$ cat config.mk
export PLATFORM = ihp-sg13g2
export DESIGN_NAME = serial_sub_ctrl
export DESIGN_NICKNAME = d
export VERILOG_FILES = /design/src/rtl/serial_sub_ctrl.sv
export SDC_FILE = /design/constraint.sdc
export NUM_CORES = 1
export LEC_CHECK = 0
export ABC_AREA = 0
export BUFFER_PORTS_ARGS = -buffer_cell sg13g2_buf_1
export CORE_MARGIN = 35
export CORE_UTILIZATION = 45
export DETAILED_ROUTE_END_ITERATION = 8
export PLACE_DENSITY = 0.65
export SLEW_MARGIN = 20
export SYNTH_ARGS = -nofsm -noshare
export SYNTH_HDL_FRONTEND = slang
export SYNTH_SLANG_ARGS = --single-unit
$ cat constraint.sdc
create_clock -name clk -period 2.55 [get_ports clk]
set_input_delay 0.255 -clock clk [delete_from_list [all_inputs] [get_ports clk]]
set_output_delay 0.255 -clock clk [all_outputs]
set_load 0.005 [all_outputs]
$ cat src/rtl/serial_sub_ctrl.sv
// rtl/serial_sub_ctrl.sv - bit-serial N-bit subtractor controller, optional ovf via SERIAL_SUB_OVF_EN

// Single-bit full-subtractor cell: d = a - b - c, br = borrow out.
module serial_sub_cell (
  input  logic a,
  input  logic b,
  input  logic c,
  output logic d,
  output logic br
);
  assign d  = a ^ b ^ c;
  assign br = (~a & b) | (b & c) | (c & ~a);
endmodule

module serial_sub_ctrl #(
  parameter int WIDTH = 8
) (
  input  logic             clk,
  input  logic             rst_n,
  input  logic             start,
  input  logic [WIDTH-1:0] a,
  input  logic [WIDTH-1:0] b,
  input  logic             bin,
  output logic             busy,
  output logic             done,
  output logic [WIDTH-1:0] diff,
  output logic             bout
`ifdef SERIAL_SUB_OVF_EN
  ,
  output logic             ovf
`endif
);
  localparam int CW = $clog2(WIDTH);
  localparam logic [CW-1:0] LAST = CW'(WIDTH - 1);

  typedef enum logic [1:0] {S_IDLE, S_SHIFT, S_DONE} state_t;

  state_t           state, state_nxt;
  logic             accept;
  logic             last_bit;
  logic [WIDTH-1:0] sa, sb, work;
  logic             brw;
  logic [CW-1:0]    cnt;
  logic             cell_d, cell_br;

  serial_sub_cell u_cell (
    .a  (sa[0]),
    .b  (sb[0]),
    .c  (brw),
    .d  (cell_d),
    .br (cell_br)
  );

  assign last_bit = (state == S_SHIFT) && (cnt == LAST);
  assign busy     = (state == S_SHIFT);
  assign done     = (state == S_DONE);

  // State register.
  always_ff @(posedge clk or negedge rst_n) begin
    if (!rst_n) state <= S_IDLE;
    else        state <= state_nxt;
  end

  // Next-state logic; start is only honoured outside SHIFT.
  always_comb begin
    state_nxt = state;
    accept    = 1'b0;
    case (state)
      S_IDLE: begin
        if (start) begin
          state_nxt = S_SHIFT;
          accept    = 1'b1;
        end
      end
      S_SHIFT: begin
        if (cnt == LAST) state_nxt = S_DONE;
      end
      S_DONE: begin
        if (start) begin
          state_nxt = S_SHIFT;
          accept    = 1'b1;
        end else begin
          state_nxt = S_IDLE;
        end
      end
      default: state_nxt = S_IDLE;
    endcase
  end

  // Operand latch, LSB-first shift datapath and result capture on the final bit.
  always_ff @(posedge clk or negedge rst_n) begin
    if (!rst_n) begin
      sa   <= '0;
      sb   <= '0;
      work <= '0;
      brw  <= 1'b0;
      cnt  <= '0;
      diff <= '0;
      bout <= 1'b0;
    end else if (accept) begin
      sa  <= a;
      sb  <= b;
      brw <= bin;
      cnt <= '0;
    end else if (state == S_SHIFT) begin
      sa   <= sa >> 1;
      sb   <= sb >> 1;
      brw  <= cell_br;
      work <= {cell_d, work[WIDTH-1:1]};
      cnt  <= cnt + CW'(1);
      if (last_bit) begin
        diff <= {cell_d, work[WIDTH-1:1]};
        bout <= cell_br;
      end
    end
  end

`ifdef SERIAL_SUB_OVF_EN
  logic a_msb, b_msb;

  // Operand sign bits are kept since the shift regs lose them; ovf updates with diff.
  always_ff @(posedge clk or negedge rst_n) begin
    if (!rst_n) begin
      a_msb <= 1'b0;
      b_msb <= 1'b0;
      ovf   <= 1'b0;
    end else if (accept) begin
      a_msb <= a[WIDTH-1];
      b_msb <= b[WIDTH-1];
    end else if (last_bit) begin
      ovf <= (a_msb != b_msb) && (cell_d != a_msb);
    end
  end
`endif

endmodule
Word level (Yosys, flattened, before mapping)
Index checks and enable logic that the tools add are counted.

Register bits: 39. Bits in read-only memories: 0. Memories: 0. Output and inout bits: 11. Memory bits (writable): 0. Latch bits: 0. Word-level logic and storage cells: 44.

Multipliers: 0. Order comparisons: 0. Shifts and indexed selects: 0. Multiplexer cells: 14. Equal/unequal tests: 5. Bitwise operators: 9. Divide/modulo/power cells: 0. Reductions and logical operators: 7. $add $sub $neg: 1.

Operators with widths (number): $mux 8 (4); $mux 3 (2); $pmux 2 s3 (1); $mux 1 (5); $mux 2 (2); $reduce_and 2->1 (2); $add 3x1->3 const B (1); $and 1x1->1 (3); $eq 3x3->1 const B (1); $reduce_and 3->1 (1); $eq 2x1->1 const B (1); $eq 2x2->1 const B (1); $logic_not 2->1 (1); $ne 2x1->1 const B (1); $ne 2x2->1 const B (1); $not 1->1 (2); $or 1x1->1 (2); $reduce_bool 2->1 (1); $reduce_or 2->1 (1); $xor 1x1->1 (2); $logic_and 1x1->1 (1).

Depth between registers and ports, before layout
Depth after elaboration: 6. Depth in mapped cells: 7. Gate-level depth less buffers: 5.

Modules after synthesis
A second synthesis with hierarchy kept.

Cells, all modules: 122. Area total of the unflattened synthesis: 3049.9 µm².

By module, submodules not included: serial_sub_ctrl (seq. area each 1861.6 µm², area an instance 2990.1 µm², instances 1, cells each 117); serial_sub_cell (seq. area each 0.0 µm², area an instance 59.9 µm², instances 1, cells each 5).

Worst setup path after synthesis
No wires, ideal clock.

Path type: flip-flop to flip-flop. From: register state[1]. To: register diff[7]. Required time: 2.428 ns. Arrival time: 0.708 ns. Clock period less this slack: 0.830 ns. Library setup time: 0.122 ns. Stages on the path, launching flop included: 6. Path slack: 1.720 ns. Path through: dfrbpq_1 > nand2b_2 > buf_8 > nor2_1 > buf_4 > mux2_1.

Longest elaborated chain between the ends: 5.

Ends and longest elaborated chain: start, declared (RTL line 38) `state_t state, state_nxt;`; start signal, assigned (RTL line 61) `else state <= state_nxt;`; $eq 2x2->1 or $logic_not 2->1 (tied branches) (RTL line 68) `case (state)`; $reduce_or 2->1 (no source line); $mux 1; $not 1->1 (no source line); $reduce_and 3->1 (no source line) (*); end signal, assigned (RTL line 112) `diff <= {cell_d, work[WIDTH-1:1]};`; end, declared (RTL line 26) `output logic [WIDTH-1:0] diff,`.

Every way passes the cells marked *; elsewhere a longest branch is shown, timed or not. A chain may end at the register's enable or synchronous reset.

Worst setup path after layout
From: register state[1]. To: register sb[7].

Longest elaborated chain between the ends: 4.

Ends and longest elaborated chain: $eq 2x2->1 or $logic_not 2->1 (tied branches) (RTL line 68); $reduce_or 2->1 (no source line); $mux 1; $mux 8 or $reduce_bool 2->1 (tied branches); end signal, assigned (RTL line 107) `sb <= sb >> 1;`; end, declared (RTL line 41) `logic [WIDTH-1:0] sa, sb, work;`.

Parallel ways exist; a longest one is shown, timed or not.

==> qor.txt <==
Syn Inst Count: 131
Area after DPL: 0.00311 mm²
Synth Flop Type: dfrbpq_1
Min-Delay Path Depth: 3
Reg clk slew, reported paths: 0.04 ns
share of cells above drive strength 1: 7.82%
RSZ-0062 raised after global routing: no
Worst EP required: 2.66 ns
Overflow after GRT: 0
IO buf count: 30
WHS: 0.224 ns
final wirelength: 5030 µm
CP Launch Type: flop
final net count: 199
Total GRT Usage: 3.23%
# DRC: 0
status: finished clean
hold_sp: a[2]
DRT iter0 DRCs: 59
largest net degree at the start of global routing: 9
XOR/XNOR Fraction of Synth Area: 1.00%
largest family of logic cells by synthesized area: simple AND/OR/NAND/NOR gates
Reg2Reg Depth: 8
vias per std cell: 5.92
Die ar.: 0.0226 mm²
VDD IR max: 0.00379 V
reg-to-reg startpoint: state[1]$_DFFE_PN0P_
Compound-Gate Fraction of Synth Area: 8.05%
Yosys Warn Count: 1
fillcell total: 336
Die X: 150 µm
Util after Layout: 53.7%
Peak Freq: 750 MHz
CP endpoint kind: flop
CTS root buffer: buf_4
Max H-tree Level: 3
commonest non-fill, non-tap cell in the layout: buf_1
distinct cell type count after synthesis: 22
CTS tree: built
Detail Route Metal3 WL: 2190 µm
cts repair resizes: 0
Mapped Avg Cell Area: 22.1 µm²
Pre-antenna DRT Iters: 4
tapcell count: 0
reg-to-reg endpoint: sb[7]$_DFFE_PN0P_
Worst-Skew Late Latency: 0.22 ns
DR WL/cell: 28.1 µm
most frequent cells in the layout: buf_1, dfrbpq_1, nand2_1
TNS Setup: 0 ns
first-pass GRT wire length: 7830 µm
final slew viol count: 0
Top Layer Used: Metal4
Worst Path Arrival: 1.44 ns
area share of the largest cell type after synthesis: 64.2%
Final Hold Fails: 0
Hold WC Path Type: in -> reg
sequential area share after synthesis: 64.2%
# clock sinks: 38
mux cell area share after synthesis: 10.0%
simple-gate share of the synthesized area: 11.8%
initial antenna violation count: 0
Core ar.: 0.00606 mm²
Synthesized Nets: 151
Setup Viol. Count Final: 0
die span in y: 150 µm
DP HPWL: 4010 µm
max_cap viols: 0
design area: 0.00325 mm²
total inserted antenna cells: 0
setup repair bufs after CTS: 0
Rows: 20
area growth from synthesis to layout: 12.1%
vias in the first global route: 1174
Yosys top cell by area: dfrbpq_1
crit path kind: reg -> reg
clk buf depth: 2
FF-to-FF setup slack: 1.22 ns
io pins: 31
Syn Std Cell Area: 0.00290 mm²
Starting Density: 47.8%
Max-Slew Margin vs Limit: 85.5%
clock skew: 0.00544 ns
Worst-Margin Slew: 0.363 ns
Placer Congestion: 0.488
max-fanout violation count: 0
LEAKAGE: 191 nW
hold buffer count at CTS: 0
CTS Buf Count: 9
Metal4 wire length: 12 µm
Endpoint, Worst Hold: sa[2]$_DFFE_PN0P_
synthesis-stage register bit count: 38
Metal2 Routed Length: 2820 µm
power per cell area: 621 mW/mm²
routed vias: 1060
CP max FO: 8
final worst path period share: 52.3%
Antenna Nets Post-Route: 0
ranking of synthesized cells by area: dfrbpq_1, mux2_1, nand2_1, a22oi_1, buf_8
crit path time final: 1.33 ns
cells by family after synthesis:
group,count (synthesis)
buffers and inverters,11
AND/OR/NAND/NOR,42
AO/OA/AOI/OAI,22
multiplexers,16
XOR/XNOR,2
flip-flops,38
state kept, by name, indices dropped and copies added (netlist names):
name / flops
bout: 1
sb: 8
cnt: 3
work: 7
diff: 8
state: 2
sa: 8
brw: 1
worst max-delay path, stage by stage, from the launching register on:
cell and delay (ns):
dfrbpq_1 0.19, nand2b_2 0.13, buf_1 0.18, inv_8 0.05, nor2_2 0.12, buf_1 0.19, buf_1 0.21, a22oi_1 0.11
inv_1 0.04
Yosys cell counts (all sizes together) (2+ instances only):
cell type  number
a22oi          17
buf             7
dfrbpq         38
inv             4
mux2           16
nand2          30
nand2b          2
nand3           2
nor2            3
nor2b           4
o21ai           4
worst max-delay path by stage:
stage	slack (ns)	cells after the start	end	from
final	1.22	8	sb[7]$_DFFE_PN0P_	state[1]$_DFFE_PN0P_
after global placement	1.16	7	sa[7]$_DFFE_PN0P_	start
after floorplan	1.72	5	diff[7]$_DFFE_PN0P_	state[1]$_DFFE_PN0P_
after CTS	1.20	5	busy	state[1]$_DFFE_PN0P_
after detailed placement	1.13	7	sb[7]$_DFFE_PN0P_	start
after global routing	1.12	8	sa[7]$_DFFE_PN0P_	state[1]$_DFFE_PN0P_
routing by layer:
metal | track usage [%] | vias to the layer above
Metal2 | 8.15 | 480
Metal1 | - | 574
Metal5 | 0 | -
Metal3 | 5.09 | 6
Metal4 | 0 | 0
per-stage QoR:
stage | setup WS (ns) | instances | power (mW)
floorplan | 1.72 | 131 | 1.66
global placement | 1.16 | 168 | 1.76
finish | 1.22 | 179 | 2.02
global route | 1.12 | 179 | 2.12
detailed placement | 1.13 | 168 | 1.78
CTS | 1.20 | 179 | 2.04
cell type report:
type	count	area, µm²	area share (%)
Clock buffer	9	131	4.02
Inverter	4	34.5	1.06
Clock inverter	2	10.9	0.335
Multi-Input combinational cell	82	894	27.5
Sequential cell	38	1860	57.3
Timing Repair Buffer	44	319	9.82
power by group:
group,internal [mW],switching (mW),total [mW]
logic,0.239,0.228,0.467
registers,1.19,0.102,1.29
clock network,0.131,0.129,0.260
total,1.56,0.459,2.02
Power figures use the tool's default switching activity.
